File: config.mk
export PLATFORM = ihp-sg13g2
export DESIGN_NAME = text_renderer_flat
export DESIGN_NICKNAME = d
export VERILOG_FILES = /design/src/rtl/text_renderer_if.sv /design/src/rtl/text_renderer.sv /design/src/flat_wrapper.sv
export SDC_FILE = /design/constraint.sdc
export NUM_CORES = 1
export LEC_CHECK = 0
export CAP_MARGIN = 0
export CORE_MARGIN = 20
export CORE_UTILIZATION = 62
export CTS_CLUSTER_DIAMETER = 200
export DETAILED_ROUTE_END_ITERATION = 10
export DONT_BUFFER_PORTS = 1
export PLACE_DENSITY = 0.82
export SETUP_SLACK_MARGIN = 0.3
export SYNTH_ARGS = -nofsm -noshare
export SYNTH_HDL_FRONTEND = slang
export SYNTH_SLANG_ARGS = --single-unit
File: constraint.sdc
create_clock -name clk -period 1.16 [get_ports clk]
set_clock_uncertainty 0.1 [all_clocks]
set_input_delay 0 -clock clk [delete_from_list [all_inputs] [get_ports clk]]
set_output_delay 0 -clock clk [all_outputs]
set_load 0.02 [all_outputs]
File: src/rtl/text_renderer_if.sv
// Bundle of pixel-stream, text-buffer write and glyph-ROM signals for text_renderer.
// The renderer is the slave; the video timing / ROM side is the master.
interface text_renderer_if;
    logic [9:0] x;
    logic [8:0] y;
    logic       blank_in;
    logic       frame_start;
    logic       blink_en;
    logic       wr_en;
    logic [3:0] wr_addr;
    logic [7:0] wr_data;
    logic [7:0] char_code;
    logic [2:0] row;
    logic [7:0] pixels;
    logic       text_on;
    logic       blank_out;

    modport master (
        output x, y, blank_in, frame_start, blink_en, wr_en, wr_addr, wr_data, pixels,
        input  char_code, row, text_on, blank_out
    );

    modport slave (
        input  x, y, blank_in, frame_start, blink_en, wr_en, wr_addr, wr_data, pixels,
        output char_code, row, text_on, blank_out
    );
endinterface

File: src/rtl/text_renderer.sv
// Single-line text overlay: maps pixel coordinates to glyph ROM addresses and
// produces a lit-pixel flag three clocks later, with optional frame-based blinking.
module text_renderer #(
    parameter logic [9:0] ORIGIN_X     = 10'd64,
    parameter logic [8:0] ORIGIN_Y     = 9'd32,
    parameter int         NCHARS       = 16,
    parameter int         SCALE_LOG2   = 0,
    parameter int         BLINK_FRAMES = 30
) (
    input  logic          clk,
    input  logic          reset,
    text_renderer_if.slave bus
);
    localparam int BOX_W = 8 * NCHARS * (1 << SCALE_LOG2);
    localparam int BOX_H = 8 << SCALE_LOG2;

    logic [7:0]       text_buf_q [16];
    logic [7:0]       text_buf_d [16];

    logic [7:0]       char_code_q, char_code_d;
    logic [2:0]       row_q, row_d;
    logic [2:0][2:0]  col_sr_q, col_sr_d;
    logic [2:0]       inbox_sr_q, inbox_sr_d;
    logic [2:0]       blank_sr_q, blank_sr_d;
    logic             text_on_q, text_on_d;
    logic             blank_out_q, blank_out_d;
    logic [7:0]       frame_cnt_q, frame_cnt_d;
    logic             visible_q, visible_d;

    logic [9:0]       dx;
    logic [8:0]       dy;
    logic             inbox_c;
    logic [3:0]       char_idx;
    logic [2:0]       col_c;
    logic             pixel_bit;

    // Coordinate decode; the explicit >= guards keep wrapped differences from hitting the box.
    always_comb begin
        dx       = bus.x - ORIGIN_X;
        dy       = bus.y - ORIGIN_Y;
        inbox_c  = (bus.x >= ORIGIN_X) && ({1'b0, dx} < 11'(BOX_W)) &&
                   (bus.y >= ORIGIN_Y) && ({1'b0, dy} < 10'(BOX_H));
        char_idx = 4'(dx >> (3 + SCALE_LOG2));
        col_c    = inbox_c ? 3'(dx >> SCALE_LOG2) : 3'd0;
    end

    always_comb begin
        for (int i = 0; i < 16; i++) begin
            text_buf_d[i] = text_buf_q[i];
        end
        if (bus.wr_en && (int'(bus.wr_addr) < NCHARS)) begin
            text_buf_d[bus.wr_addr] = bus.wr_data;
        end
    end

    // S1 reads text_buf_q, so a same-edge write is seen one clock later.
    always_comb begin
        char_code_d = inbox_c ? text_buf_q[char_idx] : 8'h20;
        row_d       = inbox_c ? 3'(dy >> SCALE_LOG2) : 3'd0;
        col_sr_d    = {col_sr_q[1:0], col_c};
        inbox_sr_d  = {inbox_sr_q[1:0], inbox_c};
        blank_sr_d  = {blank_sr_q[1:0], bus.blank_in};
        pixel_bit   = bus.pixels[3'd7 - col_sr_q[2]];
        text_on_d   = pixel_bit & inbox_sr_q[2] & ~blank_sr_q[2] & visible_q;
        blank_out_d = blank_sr_q[2];
    end

    always_comb begin
        frame_cnt_d = frame_cnt_q;
        visible_d   = visible_q;
        if (!bus.blink_en) begin
            frame_cnt_d = 8'd0;
            visible_d   = 1'b1;
        end else if (bus.frame_start) begin
            if (frame_cnt_q == 8'(BLINK_FRAMES - 1)) begin
                frame_cnt_d = 8'd0;
                visible_d   = ~visible_q;
            end else begin
                frame_cnt_d = frame_cnt_q + 8'd1;
            end
        end
    end

    always_ff @(posedge clk) begin
        if (reset) begin
            for (int i = 0; i < 16; i++) begin
                text_buf_q[i] <= 8'h20;
            end
            char_code_q <= 8'h20;
            row_q       <= 3'd0;
            col_sr_q    <= '0;
            inbox_sr_q  <= 3'b000;
            blank_sr_q  <= 3'b111;
            text_on_q   <= 1'b0;
            blank_out_q <= 1'b1;
            frame_cnt_q <= 8'd0;
            visible_q   <= 1'b1;
        end else begin
            for (int i = 0; i < 16; i++) begin
                text_buf_q[i] <= text_buf_d[i];
            end
            char_code_q <= char_code_d;
            row_q       <= row_d;
            col_sr_q    <= col_sr_d;
            inbox_sr_q  <= inbox_sr_d;
            blank_sr_q  <= blank_sr_d;
            text_on_q   <= text_on_d;
            blank_out_q <= blank_out_d;
            frame_cnt_q <= frame_cnt_d;
            visible_q   <= visible_d;
        end
    end

    assign bus.char_code = char_code_q;
    assign bus.row       = row_q;
    assign bus.text_on   = text_on_q;
    assign bus.blank_out = blank_out_q;
endmodule

File: src/flat_wrapper.sv
// flat-port wrapper written by rule: the top's interface ports become plain ports
module text_renderer_flat 
#(
    parameter logic [9:0] ORIGIN_X     = 10'd64,
    parameter logic [8:0] ORIGIN_Y     = 9'd32,
    parameter int         NCHARS       = 16,
    parameter int         SCALE_LOG2   = 0,
    parameter int         BLINK_FRAMES = 30
)
  (clk, reset, bus_x, bus_y, bus_blank_in, bus_frame_start, bus_blink_en, bus_wr_en, bus_wr_addr, bus_wr_data, bus_pixels, bus_char_code, bus_row, bus_text_on, bus_blank_out);
  text_renderer_if bus_i ();
  input  logic clk;
  input  logic reset;
  input wire logic [$bits(bus_i.x)-1:0] bus_x;
  input wire logic [$bits(bus_i.y)-1:0] bus_y;
  input wire logic [$bits(bus_i.blank_in)-1:0] bus_blank_in;
  input wire logic [$bits(bus_i.frame_start)-1:0] bus_frame_start;
  input wire logic [$bits(bus_i.blink_en)-1:0] bus_blink_en;
  input wire logic [$bits(bus_i.wr_en)-1:0] bus_wr_en;
  input wire logic [$bits(bus_i.wr_addr)-1:0] bus_wr_addr;
  input wire logic [$bits(bus_i.wr_data)-1:0] bus_wr_data;
  input wire logic [$bits(bus_i.pixels)-1:0] bus_pixels;
  output wire logic [$bits(bus_i.char_code)-1:0] bus_char_code;
  output wire logic [$bits(bus_i.row)-1:0] bus_row;
  output wire logic [$bits(bus_i.text_on)-1:0] bus_text_on;
  output wire logic [$bits(bus_i.blank_out)-1:0] bus_blank_out;
  assign bus_i.x = bus_x;
  assign bus_i.y = bus_y;
  assign bus_i.blank_in = bus_blank_in;
  assign bus_i.frame_start = bus_frame_start;
  assign bus_i.blink_en = bus_blink_en;
  assign bus_i.wr_en = bus_wr_en;
  assign bus_i.wr_addr = bus_wr_addr;
  assign bus_i.wr_data = bus_wr_data;
  assign bus_i.pixels = bus_pixels;
  assign bus_char_code = bus_i.char_code;
  assign bus_row = bus_i.row;
  assign bus_text_on = bus_i.text_on;
  assign bus_blank_out = bus_i.blank_out;
  text_renderer #(.ORIGIN_X(ORIGIN_X), .ORIGIN_Y(ORIGIN_Y), .NCHARS(NCHARS), .SCALE_LOG2(SCALE_LOG2), .BLINK_FRAMES(BLINK_FRAMES)) u_core (.clk(clk), .reset(reset), .bus(bus_i));
endmodule
==> results.sh, run 1 <==
export IMPL_status="finished, violations left"
export IMPL_violations="hold timing, fanout limit"
export IMPL_antenna_found_initial=0
export IMPL_crit_path_end_kind="register"
export IMPL_drc_errors=0
export IMPL_fin_area_um2=17730
export IMPL_p_leak_nw=472.1
export IMPL_nets=1051
export IMPL_diodes=0
export IMPL_ios=58
export IMPL_core_area_um2=23300
export IMPL_start_util_pct=63.59
export IMPL_power_switching_mw=2.161
export IMPL_final_cell_mix="nand2_1, tiehi, dfrbpq_1"
export IMPL_die_area_um2=37860
export IMPL_cap_violations=0
export IMPL_fmaxAchievable_mhz=1027
export IMPL_grt_pass1_vias=6106
export IMPL_insertion_delay_ps=370
export IMPL_wl_metal2_um=15710
export IMPL_cts_root_buf="buf_8"
export IMPL_syn_to_final_growth_pct=19.66
export IMPL_gr_total_overflow=0
export IMPL_cts_clk_slew_worst_paths_ps=30
export IMPL_dp_hpwl_um=18590
export IMPL_viasPerCell=6.025
export IMPL_synth_avg_cell_area_um2=19.17
export IMPL_p_int_mw=12.06
export IMPL_final_common_cell="nand2_1"
export IMPL_synth_area_um2=14810
export IMPL_crit_type="reg -> reg"
export IMPL_critPathArrivalTime_ps=1110
export IMPL_finalHoldViolations=158
export IMPL_synth_distinct_cells=37
export IMPL_routed_wl_metal4_um=1337
export IMPL_hold_slack_ps=-381.4
export IMPL_fin_crit_sh_pct=83.97
export IMPL_fanout_violations=2
export IMPL_cts_made_buffers=49
export IMPL_routed_wl_um=29110
export IMPL_drt_iter0_markers=500
export IMPL_power_frac_seq_pct=54.2
export IMPL_path_max_fanout=5
export IMPL_max_slew_margin_rel_pct=84.95
export IMPL_fin_crit_ps=974.0
export IMPL_n_tap_cell=0
export IMPL_drive_gt1_share_pct=11.77
export IMPL_regArea_um2=8114
export IMPL_critPathLaunchType="register"
export IMPL_critPathRequiredTime_ps=1300
export IMPL_cts_sinks=165
export IMPL_grt_pass1_wl_um=44730
export IMPL_total_power_mw=14.22
export IMPL_ir_drop_v=0.01256
export IMPL_rsz0062_at_grt="true"
export IMPL_gp_congestion=0.5554
export IMPL_worstMarginPinSlew_ps=377.3
export IMPL_wl_per_cell_um=28.79
export IMPL_grtUsageTotal_pct=10.27
export IMPL_finalMaxSlewViolations=0
export IMPL_combPwrFrac_pct=3.5
export IMPL_die_height_um=194.6
export IMPL_p_sw_share_pct=15.20
export IMPL_numPortBuffers=0
export IMPL_cts_htree_levels=5
export IMPL_routed_top_layer="Metal5"
export IMPL_drtAntennaViolNets=0
export IMPL_cts_tree="done"
export IMPL_clock_path_buffers=3
export IMPL_finalSetupViolCount=0
export IMPL_finalSetupTns_ps=0
export IMPL_power_frac_clock_pct=42.3
export IMPL_die_w_um=194.6
export IMPL_ys_warn_count=1
export IMPL_hp_class="in -> reg"
export IMPL_syn_inst=773
export IMPL_dr_pass1_iters=5
export IMPL_grt_start_max_net_pins=143
export IMPL_dr_wl_metal3_um=12000
export IMPL_vias=6091
export IMPL_seq_area_frac_synth_pct=54.56
export IMPL_n_fill_cell=897
export IMPL_post_dp_cell_area_um2=15360
export IMPL_synth_seq_cells=165
export IMPL_multi_input_area_um2=5899
export IMPL_power_density_nw_per_um2=802.0
export IMPL_num_rows=40
-- worst max-delay path: stages, from the launching register on --
cell      delay, ps
dfrbpq_2        200
and3_2          180
buf_1            90
nand3_1          90
xor2_1          110
nor2_1           70
-- worst paths after layout --
| kind | end | startpoint | cells past startpoint | slack (ps) |
|---|---|---|---|---|
| min reg2reg | u_core.col_sr_q[8]$_SDFF_PP0_ | u_core.col_sr_d[8]$_SDFF_PP0_ | 1 | 160 |
| max | u_core.frame_cnt_q[6]$_SDFFE_PP0P_ | u_core.frame_cnt_q[0]$_SDFFE_PP0P_ | 5 | 190 |
| min | u_core.col_sr_d[6]$_SDFF_PP0_ | reset | 1 | -380 |
| max reg2reg | u_core.frame_cnt_q[6]$_SDFFE_PP0P_ | u_core.frame_cnt_q[0]$_SDFFE_PP0P_ | 5 | 190 |
-- synth_stat cells (all sizes together) --
cell type  number  area [um^2]
a22oi          13        141.0
nand3b          3        38.10
nor2b          13        128.8
or4             1        14.52
mux4           31         1181
or2            30        275.8
xor2            7        101.6
inv             3        21.77
nand2         203         1484
nor2           22        196.0
nor4            2        32.66
and3            2        25.40
nor3            6        76.20
tiehi           1        7.258
nand2b         38        355.6
a21oi         120         1100
mux2           27        491.7
nand4           4        43.55
buf            69        881.8
nand3           3        27.22
dfrbpq        165         8083
xnor2           3        43.55
and2            7        63.50
-- state kept, by name, indices dropped and copies added (netlist names), 3 cells and up --
| name | flops |
|---|---|
| u_core.blank_sr_q | 3 |
| u_core.bus.char_code | 8 |
| u_core.bus.row | 3 |
| u_core.col_sr_d | 6 |
| u_core.col_sr_q | 3 |
| u_core.frame_cnt_q | 8 |
| u_core.inbox_sr_q | 3 |
| u_core.text_buf_q | 128 |
-- layout make-up --
type                            count  share of cell area, %
Clock inverter                      5                 0.1535
Tie cell                          165                  6.755
Multi-Input combinational cell    535                  33.28
Clock buffer                       51                  8.567
Sequential cell                   165                  45.77
Inverter                            3                 0.1228
Timing Repair Buffer               87                  5.353
-- metrics by stage --
step / worst slack (ps) / std cells / util [%]
6_report: 186.0 / 1011 / 76.09
5_1_grt: 128.1 / 1011 / 76.09
4_1_cts: 223.3 / 993 / 75.42
3_5_place_dp: 17.18 / 893 / 65.92
3_3_place_gp: 55.53 / 893 / 65.92
2_1_floorplan: 213.7 / 937 / -
-- power groups by stage --
stage,combinational (mW),sequential (mW),clock (mW)
finish,0.496,7.71,6.02
CTS,0.439,7.70,6.03
detailed placement,0.331,7.77,0
global route,0.539,7.71,6.31
floorplan,0.457,7.76,0
global placement,0.323,7.76,0
-- timing repair --
item	CTS	global route
gates resized for setup	16	13
setup buffers	10	7
endpoints found under the setup margin	17	24
pin swaps	17	7
hold buffers	34	3
hold endpoints to repair	165	158
-- logic make-up (layout without fill, tap and decap cells) --
group | Yosys count | after routing | synth area share (%)
other | 1 | 165 | 0.04899
flip-flops | 165 | 165 | 54.56
AND/OR/NAND/NOR | 334 | 334 | 18.64
AO/OA/AOI/OAI | 133 | 133 | 8.374
multiplexers | 58 | 58 | 11.29
buffers and inverters | 72 | 146 | 6.099
XOR/XNOR | 10 | 10 | 0.9798
-- routing by layer --
layer | up-vias | GRT usage [%]
Metal5 | - | 0
Metal4 | 4 | 0.03489
Metal3 | 205 | 15.03
Metal2 | 2819 | 27.48
Metal1 | 3063 | -
(Power assumes the default switching activity.)
==> run 2: changes to the inputs <==
--- a/config.mk
+++ b/config.mk
@@ -7,11 +7,11 @@
 export LEC_CHECK = 0
 export CAP_MARGIN = 0
 export CORE_MARGIN = 20
-export CORE_UTILIZATION = 62
+export CORE_UTILIZATION = 56
 export CTS_CLUSTER_DIAMETER = 200
 export DETAILED_ROUTE_END_ITERATION = 10
 export DONT_BUFFER_PORTS = 1
-export PLACE_DENSITY = 0.82
+export PLACE_DENSITY = 0.78
 export SETUP_SLACK_MARGIN = 0.3
 export SYNTH_ARGS = -nofsm -noshare
 export SYNTH_HDL_FRONTEND = slang
==> constraint.sdc (replaced) <==
create_clock -name clk -period 0.85 [get_ports clk]
set_clock_uncertainty 0.1 [all_clocks]
set_input_delay 0 -clock clk [delete_from_list [all_inputs] [get_ports clk]]
set_output_delay 0 -clock clk [all_outputs]
set_load 0.02 [all_outputs]
==> run 2 against run 1 <==
Compared with the run above: the run ends with hold timing, fanout limit, setup timing unresolved; setup slack worse by 330 ps; clock power is 39% higher; non-clock buffer count up 67.
==> results.sh, run 2 (synthesis results as in run 1) <==
export IMPL_holdPathStages=1
export IMPL_die_area_um2=41070
export IMPL_cp_depth=4
export IMPL_p_leak_nw=548.5
export IMPL_cts_htree_levels=5
export IMPL_fin_ws_ps=-145.5
export IMPL_power_density_nw_per_um2=1008
export IMPL_cts_tree="done"
export IMPL_gr_total_overflow=0
export IMPL_grt_start_max_net_pins=143
export IMPL_r2r_cells=4
export IMPL_die_w_um=202.7
export IMPL_die_height_um=202.7
export IMPL_finalSetupViolCount=15
export IMPL_utilization_pct=75.97
export IMPL_ir_drop_v=0.01724
export IMPL_worstHoldStart="reset"
export IMPL_drc_errors=0
export IMPL_routed_wl_um=35410
export IMPL_crit_chain="and3_2, nand4_1, xor2_1, nor2_1"
export IMPL_hold_path_end="u_core.inbox_sr_q[1]$_SDFF_PP0_"
export IMPL_cap_violations=0
export IMPL_rsz0062_at_grt="true"
export IMPL_worstMarginPinSlew_ps=294.3
export IMPL_n_fill_cell=970
export IMPL_gp_congestion=0.5862
export IMPL_r2r_end="u_core.frame_cnt_q[7]$_SDFFE_PP0P_"
export IMPL_critPathLaunchType="register"
export IMPL_finalMaxSlewViolations=0
export IMPL_viasPerCell=6.156
export IMPL_dr_pass1_iters=5
export IMPL_violations="hold timing, fanout limit, setup timing"
export IMPL_fin_crit_ps=995.5
export IMPL_r2r_start="u_core.frame_cnt_q[0]$_SDFFE_PP0P_"
export IMPL_crit_path_end_kind="register"
export IMPL_numPortBuffers=0
export IMPL_critPathArrivalTime_ps=1140
export IMPL_vias=6642
export IMPL_final_cell_mix="tiehi, nand2_1, nand2_2"
export IMPL_fanout_violations=1
export IMPL_dp_hpwl_um=19100
export IMPL_grtUsageTotal_pct=9.735
export IMPL_insertion_delay_ps=380
export IMPL_cp_startpoint="u_core.frame_cnt_q[0]$_SDFFE_PP0P_"
export IMPL_cts_clk_slew_worst_paths_ps=30
export IMPL_cts_root_buf="buf_8"
export IMPL_status="finished, violations left"
export IMPL_grt_pass1_wl_um=45640
export IMPL_final_common_cell="tiehi"
export IMPL_drtAntennaViolNets=0
export IMPL_cp_top_family="simple AND/OR/NAND/NOR gates"
export IMPL_max_slew_margin_rel_pct=88.26
export IMPL_hold_slack_ps=-407.6
export IMPL_path_max_fanout=6
export IMPL_cts_made_buffers=49
export IMPL_crit_buf_inv=0
export IMPL_slowest_stage="dfrbpq_2"
export IMPL_syn_to_final_growth_pct=32.08
export IMPL_drive_gt1_share_pct=41.43
export IMPL_wl_per_cell_um=32.82
export IMPL_ios=58
export IMPL_grt_pass1_vias=6232
export IMPL_diodes=0
export IMPL_clock_path_buffers=3
export IMPL_num_rows=42
export IMPL_nets=1118
export IMPL_crit_type="reg -> reg"
export IMPL_core_area_um2=25760
export IMPL_largest_register_ff_count=128
export IMPL_fmaxAchievable_mhz=1005
export IMPL_cts_sinks=165
export IMPL_critPathRequiredTime_ps=1000
export IMPL_rrSetupSlack_ps=-150
export IMPL_top_register="u_core.text_buf_q"
export IMPL_fin_crit_sh_pct=117.1
export IMPL_start_util_pct=57.52
export IMPL_total_power_mw=19.72
export IMPL_slowest_delay_ps=200
export IMPL_antenna_found_initial=0
export IMPL_hp_class="in -> reg"
export IMPL_drt_iter0_markers=494
export IMPL_finalHoldViolations=165
export IMPL_n_tap_cell=0
export IMPL_cts_hold_buf=17
run 2: cell types whose count changed in the layout (fill, tap and decap cells not counted), sizes merged:
cell         before  now
dlygate4sd2       0    6
dlygate4sd3      28   10
buf             110  189
dlygate4sd1       0    1
run 2: through the flow:
step	cell area [um^2]	worst slack [ps]	TNS, ps	std cells	hold WS, ps
finish	19570	-145.5	-743.4	1079	-407.6
global route	19570	-173.8	-1347	1079	-397.2
CTS	18700	-102.1	-706.6	1052	-393.1
global placement	16530	-90.35	-880.5	973	-6.806
detailed placement	16530	-108.3	-1655	973	-6.970
floorplan	16720	-96.20	-671.1	937	-8.753
run 2: repair_timing:
| action | 4_1_cts | 5_1_grt |
|---|---|---|
| setup endpoints to repair | 114 | 165 |
| gates resized for setup | 85 | 191 |
| pin swaps | 19 | 32 |
| endpoints found under the hold margin | 165 | 165 |
| setup buffers | 5 | 9 |
run 2: layout make-up:
cell class	count	area [um^2]	area share [%]
multi-input combinational	535	6664	34.06
clock buffer	52	1526	7.799
inverter	3	29.03	0.1484
clock inverter	5	27.22	0.1391
tie	165	1198	6.120
timing repair buffer	154	1867	9.542
sequential	165	8256	42.19
run 2: worst register-to-register path, stage by stage, from the launching register on:
cell and delay (ps):
dfrbpq_2 200, and3_2 180, nand4_1 170, xor2_1 150
nor2_1 80
run 2: how the worst max path moves through the flow:
stage                                      endpoint
2_1_floorplan  u_core.text_buf_q[4][5]$_SDFFE_PP1P_
3_3_place_gp     u_core.bus.char_code[5]$_SDFF_PP1_
3_5_place_dp     u_core.frame_cnt_q[4]$_SDFFE_PP0P_
5_1_grt          u_core.frame_cnt_q[7]$_SDFFE_PP0P_
4_1_cts          u_core.frame_cnt_q[3]$_SDFFE_PP0P_
6_report         u_core.frame_cnt_q[7]$_SDFFE_PP0P_
run 2: metal layers:
metal   GRT usage (%)  share of wire (%)  wire length, um  vias to the layer above
Metal4         0.3111                6.3             2242                        4
Metal5              0              0.020                7                        -
Metal3          14.79                 40            14230                      301
Metal1              -                  -                -                     3213
Metal2          25.02                 53            18930                     3124
run 2: report_power, final:
part / switching (mW) / total (mW) / internal (mW)
logic: 0.392 / 0.804 / 0.412
registers: 0.0332 / 10.5 / 10.5
clock network: 2.73 / 8.37 / 5.64
==> run 3: changes to the inputs <==
--- a/config.mk
+++ b/config.mk
@@ -7,11 +7,10 @@
 export LEC_CHECK = 0
 export CAP_MARGIN = 0
 export CORE_MARGIN = 20
-export CORE_UTILIZATION = 56
+export CORE_UTILIZATION = 45
 export CTS_CLUSTER_DIAMETER = 200
 export DETAILED_ROUTE_END_ITERATION = 10
 export DONT_BUFFER_PORTS = 1
-export PLACE_DENSITY = 0.78
 export SETUP_SLACK_MARGIN = 0.3
 export SYNTH_ARGS = -nofsm -noshare
 export SYNTH_HDL_FRONTEND = slang
==> run 3 against run 2 <==
Compared with the run above: the run still ends with hold timing, fanout limit, setup timing unresolved; combinational power shrank 6.8%; setup slack gained 61 ps; die area grew 19%; critical path type unchanged; hold slack gained 26 ps; highest routed layer is now Metal4; first-iteration DRC count shrank 43%; largest power group unchanged; clock power shrank 2%; final cell count grew 0.37%.
==> results.sh, run 3 (synthesis results as in run 1) <==
export IMPL_status="finished, violations left"
export IMPL_violations="hold timing, fanout limit, setup timing"
export IMPL_cts_root_buf="buf_8"
export IMPL_critPathArrivalTime_ps=1080
export IMPL_critPathLaunchType="register"
export IMPL_critPathRequiredTime_ps=1000
export IMPL_die_height_um=221.4
export IMPL_dp_hpwl_um=19150
export IMPL_die_w_um=221.4
export IMPL_dp_slack_ps=-85.38
export IMPL_gp_congestion=0.4834
export IMPL_crit_path_end_kind="register"
export IMPL_worstMarginPinSlew_ps=284.8
export IMPL_power_switching_mw=2.992
export IMPL_vias=6123
export IMPL_diodes=0
export IMPL_fin_crit_ps=934.1
export IMPL_insertion_delay_ps=370
export IMPL_routed_wl_um=29520
export IMPL_clock_path_buffers=3
export IMPL_combPwrFrac_pct=3.8
export IMPL_grt_start_max_net_pins=143
export IMPL_rsz0062_at_grt="true"
export IMPL_cts_made_buffers=49
export IMPL_drt_iter0_markers=282
export IMPL_n_fill_cell=1597
export IMPL_drtAntennaViolNets=0
export IMPL_viasPerCell=5.654
export IMPL_cts_clk_slew_worst_paths_ps=30
export IMPL_hp_class="in -> reg"
export IMPL_top_register="u_core.text_buf_q"
export IMPL_numPortBuffers=0
export IMPL_ios=58
export IMPL_fin_area_um2=19490
export IMPL_nets=1124
export IMPL_multi_input_area_um2=6583
export IMPL_finalSetupViolCount=15
export IMPL_finalHoldViolations=165
export IMPL_start_util_pct=46.08
export IMPL_grt_pass1_wl_um=44020
export IMPL_drc_errors=0
export IMPL_fanout_violations=1
export IMPL_gr_total_overflow=0
export IMPL_finalMaxSlewViolations=0
export IMPL_syn_to_final_growth_pct=31.59
export IMPL_power_density_nw_per_um2=1001
export IMPL_drive_gt1_share_pct=38.23
export IMPL_antenna_found_initial=0
export IMPL_fmaxAchievable_mhz=1071
export IMPL_n_tap_cell=0
export IMPL_cap_violations=0
export IMPL_final_cell_mix="tiehi, nand2_1, nand2_2"
export IMPL_die_area_um2=49040
export IMPL_cts_tree="done"
export IMPL_regArea_um2=8243
export IMPL_num_rows=47
export IMPL_wl_per_cell_um=27.25
export IMPL_p_int_mw=16.52
export IMPL_dr_pass1_iters=4
export IMPL_p_sw_share_pct=15.33
export IMPL_grt_pass1_vias=6256
export IMPL_power_frac_seq_pct=54.0
export IMPL_max_slew_margin_rel_pct=88.64
export IMPL_largest_register_ff_count=128
export IMPL_power_frac_clock_pct=42.2
export IMPL_cts_htree_levels=5
export IMPL_final_common_cell="tiehi"
export IMPL_fin_crit_sh_pct=109.9
export IMPL_path_max_fanout=2
export IMPL_p_leak_nw=925.7
export IMPL_crit_type="reg -> reg"
export IMPL_grtUsageTotal_pct=7.918
export IMPL_post_dp_cell_area_um2=16730
export IMPL_cts_sinks=165
export IMPL_fin_ws_ps=-84.13
export IMPL_hold_slack_ps=-381.7
export IMPL_ir_drop_v=0.02351
export IMPL_core_area_um2=32150
## run 3: path summary, 6_finish.rpt
kind,slack (ps),start,to,depth (start not counted)
setup / recovery,-80,u_core.text_buf_q[6][2]$_SDFFE_PP0P_,u_core.bus.char_code[2]$_SDFF_PP0_,4
hold reg to reg,160,u_core.inbox_sr_q[1]$_SDFF_PP0_,u_core.inbox_sr_q[2]$_SDFF_PP0_,1
setup reg to reg,-80,u_core.text_buf_q[6][2]$_SDFFE_PP0P_,u_core.bus.char_code[2]$_SDFF_PP0_,4
hold / removal,-380,reset,u_core.inbox_sr_q[2]$_SDFF_PP0_,1
## run 3: final cells by class
class,instances,share of cell area (%)
inverter,3,0.1489
timing repair buffer,160,9.764
tie,165,6.143
sequential,165,42.28
clock buffer,50,7.753
clock inverter,5,0.1396
multi-input combinational,535,33.77
## run 3: repair_timing
action | CTS | global route
hold buffers | 16 | 1
pin swaps | 25 | 22
setup endpoints to repair | 114 | 165
hold endpoints to repair | 165 | 165
gates cloned | 0 | 0
setup buffers | 1 | 5
gates resized for setup | 69 | 162
## run 3: per-stage QoR
stage / instances / setup TNS (ps) / hold WS (ps) / utilization [%] / total power [mW]
2_1_floorplan: 937 / -671.1 / -8.753 / - / 11.28
3_3_place_gp: 989 / -1663 / -7.649 / 52.03 / 11.13
3_5_place_dp: 989 / -2828 / -6.305 / 52.03 / 11.13
4_1_cts: 1061 / -818.0 / -389.1 / 58.45 / 19.45
5_1_grt: 1083 / -1393 / -355.1 / 60.64 / 20.01
6_report: 1083 / -601.8 / -381.7 / 60.64 / 19.52
## run 3: critical path, stage by stage (launching register included)
cell and delay [ps]:
dfrbpq_1 180, mux4_1 250, a22oi_1 120, buf_2 110
a21oi_2 50
## run 3: metal layers
layer	share of wire, %	global-route usage (%)	wire length, um
Metal5	0	0	0
Metal4	3.2	0.1628	939
Metal2	52	18.82	15230
Metal3	45	13.28	13350
## run 3: power groups by stage
stage | combinational, mW | sequential (mW) | clock, mW
2_1_floorplan | 0.687 | 10.6 | 0
3_3_place_gp | 0.530 | 10.6 | 0
3_5_place_dp | 0.534 | 10.6 | 0
4_1_cts | 0.665 | 10.5 | 8.27
5_1_grt | 0.812 | 10.5 | 8.65
6_report | 0.749 | 10.5 | 8.23
